--- src/rtl/width_12to8.sv ---
// Repacks a stream of 12-bit words into 8-bit bytes, MSB-first (2 words -> 3 bytes).
// Valid/ready on both sides; outputs are driven purely from the internal registers.
module width_12to8 (
  input  logic        clk,
  input  logic        rst_n,
  input  logic        valid_in,
  output logic        ready_in,
  input  logic [11:0] data_in,
  output logic        valid_out,
  input  logic        ready_out,
  output logic [7:0]  data_out
);

  logic [23:0] data_buf;
  logic [23:0] buf_popped;
  logic [23:0] buf_next;
  logic [4:0]  cnt;
  logic [4:0]  cnt_popped;
  logic [4:0]  cnt_next;
  logic        push;
  logic        pop;

  // Oldest bit sits at data_buf[23]; bits below the top cnt bits are kept at zero.
  assign valid_out = (cnt >= 5'd8);
  assign data_out  = data_buf[23:16];
  assign ready_in  = (cnt <= 5'd12);

  assign pop  = valid_out & ready_out;
  assign push = valid_in & ready_in;

  always_comb begin
    // NOTE: every variable gets a default before any branch, so no latch is inferred.
    buf_popped = data_buf;
    cnt_popped = cnt;
    if (pop) begin
      buf_popped = {data_buf[15:0], 8'h00};
      cnt_popped = cnt - 5'd8;
    end

    buf_next = buf_popped;
    cnt_next = cnt_popped;
    if (push) begin
      // The free bits below the valid region are zero, so OR-ing the aligned word places it.
      buf_next = buf_popped | ({data_in, 12'h000} >> cnt_popped);
      cnt_next = cnt_popped + 5'd12;
    end
  end

  always_ff @(posedge clk or negedge rst_n) begin
    // NOTE: non-blocking assignments for all registered state.
    if (!rst_n) begin
      data_buf <= 24'h000000;
      cnt      <= 5'd0;
    end else begin
      data_buf <= buf_next;
      cnt      <= cnt_next;
    end
  end

endmodule

--- config.mk ---
export PLATFORM = asap7
export DESIGN_NAME = width_12to8
export DESIGN_NICKNAME = d
export VERILOG_FILES = /design/src/rtl/width_12to8.sv
export SDC_FILE = /design/constraint.sdc
export NUM_CORES = 1
export LEC_CHECK = 0
export BUFFER_PORTS_ARGS = -buffer_cell BUFx3_ASAP7_75t_R
export CORE_AREA = 1.2 1.2 10.1 10.3
export CORNER = BC
export CTS_CLUSTER_DIAMETER = 40
export DETAILED_ROUTE_END_ITERATION = 7
export DIE_AREA = 0 0 11.3 11.5
export GPL_ROUTABILITY_DRIVEN = 0
export GPL_TIMING_DRIVEN = 0
export SYNTH_ARGS = -nofsm -noshare
export SYNTH_HDL_FRONTEND = slang
export SYNTH_SLANG_ARGS = --single-unit
--- constraint.sdc ---
# times in ps, capacitances in fF
create_clock -name clk -period 230 [get_ports clk]
set_input_delay 69 -clock clk [delete_from_list [all_inputs] [get_ports clk]]
set_output_delay 69 -clock clk [all_outputs]
set_load 1 [all_outputs]
--- asap7_excerpts/config.mk ---
# Excerpt of asap7/config.mk
# The design's config.mk overrides what is set with ?=.
export DONT_USE_CELLS          = *x1p*_ASAP7* *xp*_ASAP7*
export DONT_USE_CELLS          += SDF* ICG*
export IO_PLACER_H             ?= M4
export IO_PLACER_V             ?= M5
export MIN_ROUTING_LAYER       ?= M2
export MIN_CLK_ROUTING_LAYER   ?= M4
export MAX_ROUTING_LAYER       ?= M7
--- asap7_excerpts/tech.lef ---
# Excerpt of asap7/lef/asap7_tech_1x_201209.lef
LAYER M2
  TYPE ROUTING ;
  DIRECTION HORIZONTAL ;
  WIDTH 0.018 ;
  PITCH 0.045 0.036 ;
END M2
LAYER M3
  TYPE ROUTING ;
  DIRECTION VERTICAL ;
  PITCH 0.036 ;
  WIDTH 0.018 ;
END M3
LAYER M4
  TYPE ROUTING ;
  DIRECTION HORIZONTAL ;
  PITCH 0.048 ;
  WIDTH 0.024 ;
END M4
LAYER M5
  TYPE ROUTING ;
  DIRECTION VERTICAL ;
  PITCH 0.048 ;
  WIDTH 0.024 ;
END M5
LAYER M6
  TYPE ROUTING ;
  DIRECTION HORIZONTAL ;
  PITCH 0.064 ;
  WIDTH 0.032 ;
END M6
LAYER M7
  TYPE ROUTING ;
  DIRECTION VERTICAL ;
  PITCH 0.064 ;
  WIDTH 0.032 ;
  TYPE ROUTING ;
  DIRECTION VERTICAL ;
END M7
# Excerpt of asap7/lef/asap7sc7p5t_28_R_1x_220121a.lef
SITE asap7sc7p5t
  CLASS CORE ;
  SIZE 0.054 BY 0.270 ;
END asap7sc7p5t
--- asap7_excerpts/setRC.tcl ---
# Excerpt of asap7/setRC.tcl
# kohm/um and fF/um, for estimates until the routed wires are extracted.
set_layer_rc -layer M2 -resistance 4.62311E-02 -capacitance 1.84542E-01
set_layer_rc -layer M3 -resistance 3.63251E-02 -capacitance 1.53955E-01
set_layer_rc -layer M4 -resistance 2.03083E-02 -capacitance 1.89434E-01
set_layer_rc -layer M5 -resistance 1.93005E-02 -capacitance 1.71593E-01
set_layer_rc -layer M6 -resistance 1.18619E-02 -capacitance 1.76146E-01
set_layer_rc -layer M7 -resistance 1.25311E-02 -capacitance 1.47030E-01
set_wire_rc -signal -resistance 3.23151E-02 -capacitance 1.73323E-01
set_wire_rc -clock -resistance 5.13971E-02 -capacitance 1.44549E-01
--- asap7_excerpts/cells.lib ---
/* Excerpt of the cell library that the flow read, with its values unchanged. Cells: for some kinds
   of gate, the type with the most instances after synthesis of the first run. Some cells of the
   worst setup path after synthesis of the first run are included. Delay tables are given for some
   arcs of that path, cut to the rows and columns near its slews and loads. Of an arc's conditions,
   only those that set its delay on the path are kept. All files have the units and conditions of
   the first. Other cells, attributes and tables are omitted. */
/* asap7/lib/NLDM/asap7sc7p5t_INVBUF_RVT_FF_nldm_220122.lib.gz */
library (asap7sc7p5t_INVBUF_RVT_FF_nldm_211120) {
  delay_model : table_lookup;
  capacitive_load_unit (1,ff);
  leakage_power_unit : "1pW";
  time_unit : "1ps";
  voltage_unit : "1V";
  nom_temperature : 0;
  nom_voltage : 0.77;
  operating_conditions (PVT_0P77V_0C) {
    process : 1;
    temperature : 0;
    voltage : 0.77;
  }
  lu_table_template (delay_template_7x7_x1) {
    variable_1 : input_net_transition;
    variable_2 : total_output_net_capacitance;
  }
  cell (BUFx3_ASAP7_75t_R) {
    area : 0.08748;
    pin (Y) {
      direction : output;
      function : "A";
      timing () {
        related_pin : "A";
        timing_sense : positive_unate;
        timing_type : combinational;
        cell_rise (delay_template_7x7_x1) {
          index_1 ("10, 20");
          index_2 ("5.76, 11.52, 23.04");
          values ( \
            "17.6644, 22.9715, 33.2555", \
            "20.3944, 25.6585, 35.9459" \
          );
        }
      }
    }
    pin (A) {
      direction : input;
      capacitance : 0.693513;
    }
  }
  cell (INVx1_ASAP7_75t_R) {
    area : 0.04374;
    leakage_power () {
      value : 32.6162;
    }
    pin (Y) {
      direction : output;
      function : "!A";
    }
    pin (A) {
      direction : input;
      capacitance : 0.683716;
    }
  }
}
/* asap7/lib/NLDM/asap7sc7p5t_OA_RVT_FF_nldm_211120.lib.gz */
library (asap7sc7p5t_OA_RVT_FF_nldm_211120) {
  lu_table_template (delay_template_7x7_x1) {
    variable_1 : input_net_transition;
    variable_2 : total_output_net_capacitance;
  }
  cell (OA21x2_ASAP7_75t_R) {
    area : 0.10206;
    pin (Y) {
      direction : output;
      function : "(A1 * B) + (A2 * B)";
      timing () {
        related_pin : "B";
        timing_sense : positive_unate;
        timing_type : combinational;
        when : "(A1 * !A2)";
        cell_rise (delay_template_7x7_x1) {
          index_1 ("5, 10, 20");
          index_2 ("1.44, 2.88");
          values ( \
            "16.2206, 18.7715", \
            "17.1387, 19.688", \
            "18.9316, 21.4773" \
          );
        }
      }
    }
    pin (A1) {
      direction : input;
      capacitance : 0.618357;
    }
    pin (A2) {
      direction : input;
      capacitance : 0.64849;
    }
    pin (B) {
      direction : input;
      capacitance : 0.636321;
    }
  }
}
/* asap7/lib/NLDM/asap7sc7p5t_SIMPLE_RVT_FF_nldm_211120.lib.gz */
library (asap7sc7p5t_SIMPLE_RVT_FF_nldm_250407) {
  lu_table_template (delay_template_7x7) {
    variable_1 : input_net_transition;
    variable_2 : total_output_net_capacitance;
  }
  cell (AND3x1_ASAP7_75t_R) {
    area : 0.08748;
    cell_leakage_power : 64.4823;
    leakage_power () {
      value : 64.4823;
    }
    pin (Y) {
      direction : output;
      function : "(A * B * C)";
    }
    pin (A) {
      direction : input;
      capacitance : 0.653322;
    }
    pin (B) {
      direction : input;
      capacitance : 0.612447;
    }
    pin (C) {
      direction : input;
      capacitance : 0.645417;
    }
  }
  cell (AND4x1_ASAP7_75t_R) {
    area : 0.10206;
    pin (Y) {
      direction : output;
      function : "(A * B * C * D)";
      timing () {
        related_pin : "D";
        timing_sense : positive_unate;
        timing_type : combinational;
        cell_rise (delay_template_7x7) {
          index_1 ("20, 40");
          index_2 ("0.72, 1.44");
          values ( \
            "23.1777, 26.0617", \
            "24.6138, 27.5692" \
          );
        }
      }
    }
    pin (A) {
      direction : input;
      capacitance : 0.65759;
    }
    pin (B) {
      direction : input;
      capacitance : 0.613859;
    }
    pin (C) {
      direction : input;
      capacitance : 0.612111;
    }
    pin (D) {
      direction : input;
      capacitance : 0.630056;
    }
  }
  cell (OR2x2_ASAP7_75t_R) {
    area : 0.08748;
    pin (Y) {
      direction : output;
      function : "(A) + (B)";
      timing () {
        related_pin : "A";
        timing_sense : positive_unate;
        timing_type : combinational;
        cell_rise (delay_template_7x7) {
          index_1 ("5, 10");
          index_2 ("1.44, 2.88, 5.76");
          values ( \
            "14.2837, 16.639, 20.7911", \
            "15.8444, 18.1936, 22.3534" \
          );
        }
      }
    }
    pin (A) {
      direction : input;
      capacitance : 0.574119;
    }
    pin (B) {
      direction : input;
      capacitance : 0.572042;
    }
  }
  cell (OR3x1_ASAP7_75t_R) {
    area : 0.08748;
    pin (Y) {
      direction : output;
      function : "(A) + (B) + (C)";
      timing () {
        related_pin : "C";
        timing_sense : positive_unate;
        timing_type : combinational;
        cell_rise (delay_template_7x7) {
          index_1 ("5, 10, 20");
          index_2 ("0.72, 1.44");
          values ( \
            "10.8984, 13.0172", \
            "12.4113, 14.5187", \
            "14.7393, 16.8763" \
          );
        }
      }
    }
    pin (A) {
      direction : input;
      capacitance : 0.653695;
    }
    pin (B) {
      direction : input;
      capacitance : 0.613187;
    }
    pin (C) {
      direction : input;
      capacitance : 0.646268;
    }
  }
}
/* asap7/lib/NLDM/asap7sc7p5t_SEQ_RVT_FF_nldm_220123.lib */
library (asap7sc7p5t_SEQ_RVT_FF_nldm_220123) {
  cell (DFFASRHQNx1_ASAP7_75t_R) {
    area : 0.37908;
    leakage_power () {
      value : 190.671;
    }
    pin (QN) {
      direction : output;
      function : "IQN";
    }
    pin (CLK) {
      direction : input;
      capacitance : 0.503152;
    }
    pin (D) {
      direction : input;
      capacitance : 0.623429;
    }
    pin (RESETN) {
      direction : input;
      capacitance : 0.802909;
    }
    pin (SETN) {
      direction : input;
      capacitance : 1.16446;
    }
    ff (IQN,IQNN) {
      clear : "!SETN";
      clocked_on : "CLK";
      next_state : "!D";
      preset : "!RESETN";
    }
  }
}
# Yosys cells after proc, flatten, opt, wreduce, memory -nomap -nowiden
# Cells that the tools add are included.
totals:
  input_bits: 16
  elab_cells: 14
  ff_bits: 29
  out_inout_bits: 10
op_classes:
  add_sub_neg: 2
  n_bitwise: 3
  n_shift: 1
  n_mux: 4
  magnitude_cmp: 2
op_table:
  columns: ["operator", "count"]
  rows:
  - ["2-to-1 mux 24 bit", 2]
  - ["bitwise OR 24 bit", 1]
  - [">> shifter 24 x 5 -> 24 bit", 1]
  - ["2-to-1 mux 5 bit", 2]
  - ["adder 5 x 4 -> 5 bit (second input constant)", 1]
  - [">= comparator 5 x 4 -> 1 bit (second input constant)", 1]
  - ["less-or-equal comparator 5 x 4 -> 1 bit (second input constant)", 1]
  - ["subtractor 5 x 4 -> 5 bit (second input constant)", 1]
  - ["bitwise AND 1 bit", 2]

# Longest topological paths before layout
# Gate-level depths: netlist of the first run.
depth:
  word_depth: 6
  ltp_mapped: 6
  depth_no_buf: 4

# Worst setup path before layout of the first run
# No wires, ideal clock.
synth_timing:
  path_type: "input to register"
  startpoint: "input ready_out"
  endpoint: "register data_buf[11]"
  required_time_ps: 215.3
  setup_time_ps: 14.7
  path_buffers: 1
  setup_slack_ps: 51.4
  cell_stages: 5
  arrival_ps: 163.9
  cell_sequence: "OR2x2 > OA21x2 > BUFx3 > AND4x1 > OR3x1"
synth_between:
  elab_chain_len: 5
  word_cells_on_any_way: 6
  cone_classes: "1 x shift; 3 x mux; 2 x bitwise"
synth_rtl:
  columns: ["element", "line_no", "source"]
  rows:
  - ["start, declared", "10", "input logic ready_out,"]
  - ["bitwise AND 1 bit *", "28", "assign pop = valid_out & ready_out;"]
  - ["2-to-1 mux 5 bit", "35", "if (pop) begin"]
  - [">> shifter 24 x 5 -> 24 bit", "44", "buf_next = buf_popped | ({data_in, 12'h000} >> cnt_popped);"]
  - ["bitwise OR 24 bit", "44", null]
  - ["2-to-1 mux 24 bit *", "42", "if (push) begin"]
  - ["named net buf_next[11]", "16", "logic [23:0] buf_next;"]
  - ["end signal, assigned", "55", "data_buf <= buf_next;"]
  - ["end, declared", "14", "logic [23:0] data_buf;"]
# The timed path passes the listed nets; every way through them passes the cells marked *.

# Worst setup path after layout of the first run
layout_timing:
  startpoint: "register cnt[4]"
  endpoint: "output valid_out"
layout_between:
  elab_chain_len: 1
layout_rtl:
  columns: ["element", "line_no", "source"]
  rows:
  - ["start, declared", "17", "logic [4:0] cnt;"]
  - ["start signal, assigned", "56", "cnt <= cnt_next;"]
  - [">= comparator 5 x 4 -> 1 bit", "24", "assign valid_out = (cnt >= 5'd8);"]
  - ["end, declared", "9", "output logic valid_out,"]
# No other way between the ends.

# Cells and area after synthesis of the first run, for the excerpt's cell types
synth_cell_usage:
  columns: ["lib_cell", "count", "area_um2"]
  rows:
  - ["DFFASRHQNx1", 27, 10.235]
  - ["INVx1", 20, 0.875]
  - ["AND3x1", 13, 1.137]
  - ["AND4x1", 7, 0.714]
  - ["OR3x1", 7, 0.612]
  - ["OA21x2", 2, 0.204]
  - ["BUFx3", 2, 0.175]
  - ["OR2x2", 1, 0.087]
  - ["other types (18)", 83, 9.142]
  - ["total", 162, 23.182]

# Cell delays on the worst setup path before layout of the first run
# No wires, ideal clock.
synth_path_start:
  path_type: "input to register"
  input_arrival_ps: 69.0
synth_arcs:
  columns: ["lib_cell", "arc", "edge_in_out", "input_transition_ps", "load_fF", "cell_delay_ps", "out_arrival_ps"]
  rows:
  - ["OR2x2", "A->Y", "rise->rise", 0.0, 4.71, 17.7, 86.7]
  - ["OA21x2", "B->Y", "rise->rise", 17.9, 2.58, 20.6, 107.3]
  - ["BUFx3", "A->Y", "rise->rise", 12.3, 9.30, 21.6, 128.8]
  - ["AND4x1", "D->Y", "rise->rise", 21.6, 0.63, 22.9, 151.8]
  - ["OR3x1", "C->Y", "rise->rise", 10.1, 0.62, 12.2, 163.9]
synth_capture:
  arrival_ps: 163.9
  required_time_ps: 215.3
  setup_slack_ps: 51.4

==> summary.md, run 1 <==
| Metric | Value |
|---|---|
| #FFs+latches synth | `27` |
| Total number of vias | `1,731` |
| CTS tree | `done` |
| RSZ-0062 raised after global routing | `false` |
| Worst Setup Start Kind | `register` |
| Inserted Diodes | `0` |
| Internal power | `0.0005957 W` |
| CTS max path bufs | `2` |
| Half-perimeter wire length after detailed placement | `370.1 microns` |
| Nets | `234` |
| Final period utilization | `0.9636` |
| Slew HR | `0.7810` |
| Cell count after synthesis | `162` |
| Chip width | `11.30 microns` |
| Final design utilization | `0.3660` |
| Crit. End Element | `output port` |
| Yosys synthesis warning count | `1` |
| Largest family of logic cells by synthesized area | `simple AND/OR/NAND/NOR gates` |
| Core region area | `78.91 sq um` |
| Io pins | `26` |
| Worst VDD drop | `0.005626 V` |
| Worst R2R Path Depth | `5` |
| Post-synthesis adder-cell area fraction | `0` |
| Largest net degree at the start of global routing | `28` |
| Clock sink count | `27` |
| Die Ht | `11.50 microns` |
| Number of fill cells in the layout | `397` |
| Yosys cell types | `26` |
| Switching share of total power | `0.3947` |
| GR Util All Layers | `0.04777` |
| Drt drc | `0` |
| Area delta synth->final | `24.59%` |
| Setup Skew | `4.021 ps` |
| Hold bufs inserted after CTS | `0` |
| Crit Path Class | `reg2out` |
| Routed WL | `500 microns` |
| Root Driver | `BUFx2` |
| Measured slew at the worst slew-check pin | `70.10 ps` |
| Final setup violation count | `0` |
| CP cell instances | `BUFx6f -> NAND2x2 -> BUFx3` |
| M2 Wirelength | `216 microns` |
| Worst hold path class | `in2async` |
| Postcts setup bufs | `0` |
| Later-pin clock latency in the skew report | `39 ps` |
| CTS Buf Count | `3` |
| Slew Viols, Final | `0` |
| Post-Syn Area | `23.18 sq um` |
| Routed wl M3 | `229 microns` |
| PortBufs | `25` |
| PD cells | `34,070 nW/um^2` |
| Min Tclk post-route | `221.6 ps` |
| Clock Power Share | `0.106` |
| Register-to-register setup slack | `between 40 and 50 ps` |
| Pleak | `between 10 and 15 nW` |
| Share of cells above drive strength 1 | `0.3226` |
| Initial Utilization | `0.2938` |
| M4 Wirelength | `45 microns` |
| Seq pwr share | `0.340` |
| Drt pass-1 iters | `3` |
| Routed len/inst | `1.767 microns` |
| Crit-path max FO | `10` |
| CTS clock-pin slew for the worst setup and hold paths | `36 ps` |
| Status | `finished clean` |
| Crit path from | `cnt[4]` |
| Net switching power | `0.0003884 W` |
| Maximum Capacitance Violations | `0` |
| Worst R2R Start | `cnt[4]` |
| CP arrival | `roughly 150 ps` |
| Setup TNS | `0 ps` |
| Initial DRC count | `60` |
| Mapped Avg Cell Area | `0.1431 sq um` |
| Die Area | `130.0 sq um` |
| Reg-to-Reg End | `data_buf[22]` |
| Number of global-route vias before repair | `1,545` |
| Sequential share of the synthesized area | `0.4415` |
| Final hold viol count | `0` |
| Fmax | `4512 MHz` |
| Post-CTS Resized | `0` |
| # H-tree levels | `1` |
| Total grt overflow | `0` |
| Simple-Gate Fraction of Synth Area | `0.2296` |
| ANT nets after route | `0` |
| Cell row count | `33` |
| Critical Path Slowest Stage Cell | `DFFASRHQNx1` |
| First-pass GRT wire length | `793 microns` |
| Xor-xnor portion of the synthesized cell area | `0.01384` |
| Comb pwr share | `0.554` |
| CP required | `161 ps` |
| Post-synthesis compound-gate area fraction | `0.2176` |
| Crit-path max cell delay | `51 ps` |
| Vias per std cell | `6.117` |
Yosys cell counts (all sizes together):
library cell / instances / area share
OA22: 4 / 0.025
OA222: 1 / 0.0075
AO32: 4 / 0.020
TIEHI: 1 / 0.0019
OR3: 7 / 0.026
OR2: 1 / 0.0038
BUF: 16 / 0.058
AND4: 7 / 0.031
OA21: 2 / 0.0088
AOI21: 12 / 0.060
NOR2: 5 / 0.019
DFFASRHQN: 27 / 0.44
AO22: 4 / 0.023
AND2: 11 / 0.042
INV: 20 / 0.038
AO221: 5 / 0.033
AO21: 4 / 0.015
XNOR2: 2 / 0.014
NAND2: 7 / 0.031
NOR3: 4 / 0.028
OAI21: 5 / 0.025
AND3: 13 / 0.049
cell families (layout without fill, tap and decap cells):
kind of cell | after synthesis | in the layout
other | 1 | 27
DFF | 27 | 27
AOI/OAI and AO/OA | 41 | 41
and+or+nand+nor | 55 | 55
xor gates and xnor gates | 2 | 2
buffers and inverters | 36 | 65
metal layers:
layer / GRT usage / part of all wire / vias up
M1: - / - / 639
M2: 0.1189 / 0.43 / 993
M3: 0.09019 / 0.46 / 87
M4: 0.01917 / 0.090 / 12
M5: 0.005659 / 0.016 / 0
M6: 0 / 0 / 0
M7: 0 / 0 / -
per-stage QoR:
stage | instances | total power, W | worst slack (ps) | hold WS [ps] | area, sq um
2_1_floorplan | 188 | 0.0007685 | 51.40 | 38.48 | 24.32
3_3_place_gp | 279 | 0.0008850 | 23.36 | 39.20 | 28.43
3_5_place_dp | 279 | 0.0008869 | 22.35 | 39.16 | 28.43
4_1_cts | 283 | 0.0009887 | 7.714 | 30.66 | 28.88
5_1_grt | 283 | 0.001024 | 0.4171 | 29.06 | 28.88
6_report | 283 | 0.0009841 | 8.371 | 29.68 | 28.88
power by group through the flow:
stage | combinational (W) | sequential [W] | clock (W)
floorplan | 0.000435 | 0.000334 | 0
global placement | 0.000546 | 0.000339 | 0
detailed placement | 0.000546 | 0.000340 | 0
CTS | 0.000548 | 0.000335 | 0.000106
global route | 0.000573 | 0.000340 | 0.000111
finish | 0.000546 | 0.000334 | 0.000104
how the worst max path moves through the flow:
stage	endpoint	cells after the start
CTS	valid_out	3
floorplan	data_buf[11]	5
global placement	data_buf[21]	5
detailed placement	data_buf[21]	5
global route	valid_out	3
finish	valid_out	3
worst max-delay path: cells and delay by family (launching register included):
| kind | cells | cell delay, ps |
|---|---|---|
| flops | 1 | 51 |
| simple gates | 1 | 20 |
| buf+inv | 2 | 39 |
layout by cell type (no fill, tap or decap), types with 7 or more instances in the layout:
master        n
TIEHIx1      27
AND2x2       11
OR3x1         7
AND4x1        7
AOI21x1      12
BUFx3        27
AND3x1       13
INVx1        20
BUFx2        15
DFFASRHQNx1  27
final cells by class:
| cell class | count | area, sq um | share of cell area |
|---|---|---|---|
| plain buffers | 16 | 1.341 | 0.04644 |
| inverters | 20 | 0.8748 | 0.03029 |
| well taps | 66 | 1.925 | 0.06663 |
| multi-input cells | 98 | 10.69 | 0.3700 |
| repair buffers | 25 | 2.187 | 0.07572 |
| clock buffers | 4 | 0.4520 | 0.01565 |
| flip-flops and latches | 27 | 10.24 | 0.3544 |
| tie cells | 27 | 1.181 | 0.04089 |
flip-flops by register name, indices dropped and copies added, names as in the netlist:
signal    count
cnt           3
data_buf     24
Note: power is estimated with default switching activity, not from simulation.
==> inputs of run 2 (changes only) <==
--- a/config.mk
+++ b/config.mk
@@ -5,14 +5,16 @@
 export SDC_FILE = /design/constraint.sdc
 export NUM_CORES = 1
 export LEC_CHECK = 0
+export ABC_AREA = 1
 export BUFFER_PORTS_ARGS = -buffer_cell BUFx3_ASAP7_75t_R
-export CORE_AREA = 1.2 1.2 10.1 10.3
+export CORE_AREA = 1.2 1.2 11.3 11.5
 export CORNER = BC
 export CTS_CLUSTER_DIAMETER = 40
 export DETAILED_ROUTE_END_ITERATION = 7
-export DIE_AREA = 0 0 11.3 11.5
+export DIE_AREA = 0 0 12.5 12.7
 export GPL_ROUTABILITY_DRIVEN = 0
 export GPL_TIMING_DRIVEN = 0
+export SLEW_MARGIN = 20
 export SYNTH_ARGS = -nofsm -noshare
 export SYNTH_HDL_FRONTEND = slang
 export SYNTH_SLANG_ARGS = --single-unit
==> run 2 against run 1 <==
Effect of this change:
- global-route usage is 0.26 points lower
- largest cell class unchanged
- register-to-register slack worse by 2 ps
- critical endpoint unchanged
- clock-buffer cell count stayed put
==> summary.md, run 2 <==
| Metric | Value |
|---|---|
| Worst setup margin | `20.25 ps` |
| Initial Utilization | `0.2969` |
| Sequential share of the synthesized area | `0.3436` |
| Setup Skew | `3.489 ps` |
| Drt pass-1 iters | `2` |
| CP required | `161 ps` |
| Number of fill cells in the layout | `511` |
| Worst R2R Start | `cnt[4]` |
| Worst slack, placed | `29.96 ps` |
| Post-synthesis compound-gate area fraction | `0.2976` |
| Clock sink count | `27` |
| PortBufs | `24` |
| Register-to-register setup slack | `43 ps` |
| Largest net degree at the start of global routing | `28` |
| Chip width | `12.50 microns` |
| #FFs+latches synth | `27` |
| Biggest register | `data_buf` |
| Yosys synthesis warning count | `1` |
| Postcts setup bufs | `0` |
| PD cells | `between 30,000 and 40,000 nW/um^2` |
| Biggest regs | `data_buf x24, cnt x3` |
| Fmax | `4768 MHz` |
| Slew Viols, Final | `0` |
| Cell count after synthesis | `233` |
| Share of cells above drive strength 1 | `0.2192` |
| Routed WL | `563 microns` |
| Total number of vias | `1,976` |
| Inserted Diodes | `0` |
| Nets | `309` |
| Die Ht | `12.70 microns` |
| Setup TNS | `0 ps` |
| Worst R2R Path Depth | `8` |
| Pleak | `about 17 nW` |
| Crit-path max cell delay | `51 ps` |
| Worst hold path class | `in2async` |
| Synth area leaders | `DFFASRHQNx1 (34%), OAI21x1 (18%), NAND2x1 (14%), AOI21x1 (12%), INVx1 (5.3%)` |
| Routed len/inst | `1.538 microns` |
| Final period utilization | `0.9120` |
| Number of global-route vias before repair | `1,928` |
| Crit. End Element | `output port` |
| Hold bufs inserted after CTS | `0` |
| Top_reg_cell synth | `DFFASRHQNx1` |
| Worst VDD drop | `0.006523 V` |
| Commonest non-fill, non-tap cell in the layout | `NAND2x1` |
| Vias per std cell | `5.399` |
| Yosys cell types | `15` |
| Half-perimeter wire length after detailed placement | `450.4 microns` |
| Root Driver | `BUFx2` |
| Min Tclk post-route | `approximately 210 ps` |
| Crit path from | `cnt[4]` |
| Area leader, netlist | `DFFASRHQNx1` |
| Top-count cell post-synth | `NAND2x1` |
| CP Capture Point | `valid_out` |
| Post-synthesis adder-cell area fraction | `0` |
| Area delta synth->final | `20.56%` |
| CP cell instances | `BUFx6f -> NAND2x2 -> BUFx3` |
| Crit-path max FO | `6` |
| First-pass GRT wire length | `around 920 microns` |
| Core region area | `100.3 sq um` |
| Total grt overflow | `0` |
| Status | `finished clean` |
| Critical Path Slowest Stage Cell | `DFFASRHQNx1` |
| Max reg flops | `24` |
| Worst Setup Start Kind | `register` |
| CP arrival | `roughly 140 ps` |
| Measured slew at the worst slew-check pin | `80.15 ps` |
| CTS max path bufs | `2` |
| Share of the synthesized area in the top cell type | `0.3436` |
| CTS clock-pin slew for the worst setup and hold paths | `35 ps` |
| Maximum Capacitance Violations | `0` |
| Most frequent cells in the layout | `NAND2x1 (47), OAI21x1 (46), INVx1 (36)` |
| Drt drc | `0` |
| Slew HR | `0.7495` |
| Mapped Avg Cell Area | `0.1278 sq um` |
| Largest family of logic cells by synthesized area | `compound AO/OA/AOI/OAI gates` |
| RSZ-0062 raised after global routing | `false` |
| CTS Buf Count | `3` |
| Synth top cells by count | `NAND2x1 (47), OAI21x1 (46), INVx1 (36)` |
| ANT nets after route | `0` |
| # H-tree levels | `1` |
| GR Util All Layers | `0.04515` |
| Reg-to-Reg End | `data_buf[15]` |
| Simple-Gate Fraction of Synth Area | `0.2261` |
| Later-pin clock latency in the skew report | `between 30 and 40 ps` |
| Die Area | `158.8 sq um` |
| Initial DRC count | `84` |
| Final setup violation count | `0` |
| CTS tree | `done` |
| Final hold viol count | `0` |
| Fraction of registers with async set/reset | `1.000` |
| Crit Path Class | `reg2out` |
| Cell row count | `37` |
| Post-Syn Area | `29.79 sq um` |
| Post-CTS Resized | `0` |
| Xor-xnor portion of the synthesized cell area | `0.01077` |
| Io pins | `26` |
==> run 2: cell count changes after synthesis, sizes merged, moves of 5 or more <==
cell,delta
OAI21,+41
AO221,-5
AND3,-8
AOI21,+18
AND4,-7
OR3,-7
NOR2,+5
INV,+19
AND2,-11
NAND2,+49
==> run 2: worst max-delay path: cells and delay by family (launching register included) <==
family,cells,cell delay [ps]
buffers and inverters,2,36
flip-flops,1,51
AND/OR/NAND/NOR,1,14
==> run 2: power by group <==
| group | total, W | leakage (nW) | switching [W] | internal (W) |
|---|---|---|---|---|
| sequential | 0.000350 | 3.09 | 0.0000563 | 0.000294 |
| clock | 0.0000792 | 0.174 | 0.0000557 | 0.0000235 |
| combinational | 0.000880 | 13.8 | 0.000529 | 0.000351 |
==> run 2: final cells by class <==
class | count | area [sq um] | share of cell area
Sequential cell | 27 | 10.24 | 0.2850
Tap cell | 74 | 2.158 | 0.06009
Inverter | 39 | 1.750 | 0.04872
Clock buffer | 4 | 0.2916 | 0.008120
Multi-Input combinational cell | 149 | 15.92 | 0.4434
Buffer | 17 | 1.837 | 0.05116
Tie cell | 27 | 1.181 | 0.03289
Timing Repair Buffer | 29 | 2.537 | 0.07065
==> run 2: cells by family (layout without fill, tap and decap cells) <==
kind of cell    count (synthesis)  after routing
compound gates                 76             76
buf+inv                        56             89
flops                          27             27
simple gates                   71             71
other cells                     1             27
xor+xnor                        2              2
==> run 2: routing by layer <==
layer	vias up	routed length (microns)	track usage
M6	0	0	0
M7	-	0	0
M5	0	10	0.008436
M2	1093	257	0.1159
M1	813	-	-
M4	11	39	0.01251
M3	59	256	0.08376
==> run 2: stage by stage <==
stage | area, sq um | total power (W) | hold WS [ps] | cells | utilization
2_1_floorplan | 30.92 | 0.001081 | 46.63 | 259 | -
3_3_place_gp | 35.18 | 0.001211 | 48.12 | 357 | 0.3506
3_5_place_dp | 35.18 | 0.001216 | 48.35 | 357 | 0.3506
4_1_cts | 35.47 | 0.001290 | 32.13 | 361 | 0.3535
5_1_grt | 35.91 | 0.001370 | 30.43 | 366 | 0.3579
6_report | 35.91 | 0.001309 | 29.05 | 366 | 0.3579
==> run 2: how the worst min path moves through the flow <==
stage               depth (start not counted)          from  slack, ps           end
floorplan                                   3  data_buf[10]         47  data_buf[10]
global route                                1         rst_n         30   data_buf[6]
detailed placement                          3  data_buf[11]         48  data_buf[11]
CTS                                         1         rst_n         32   data_buf[6]
finish                                      1         rst_n         29   data_buf[6]
global placement                            3  data_buf[11]         48  data_buf[11]
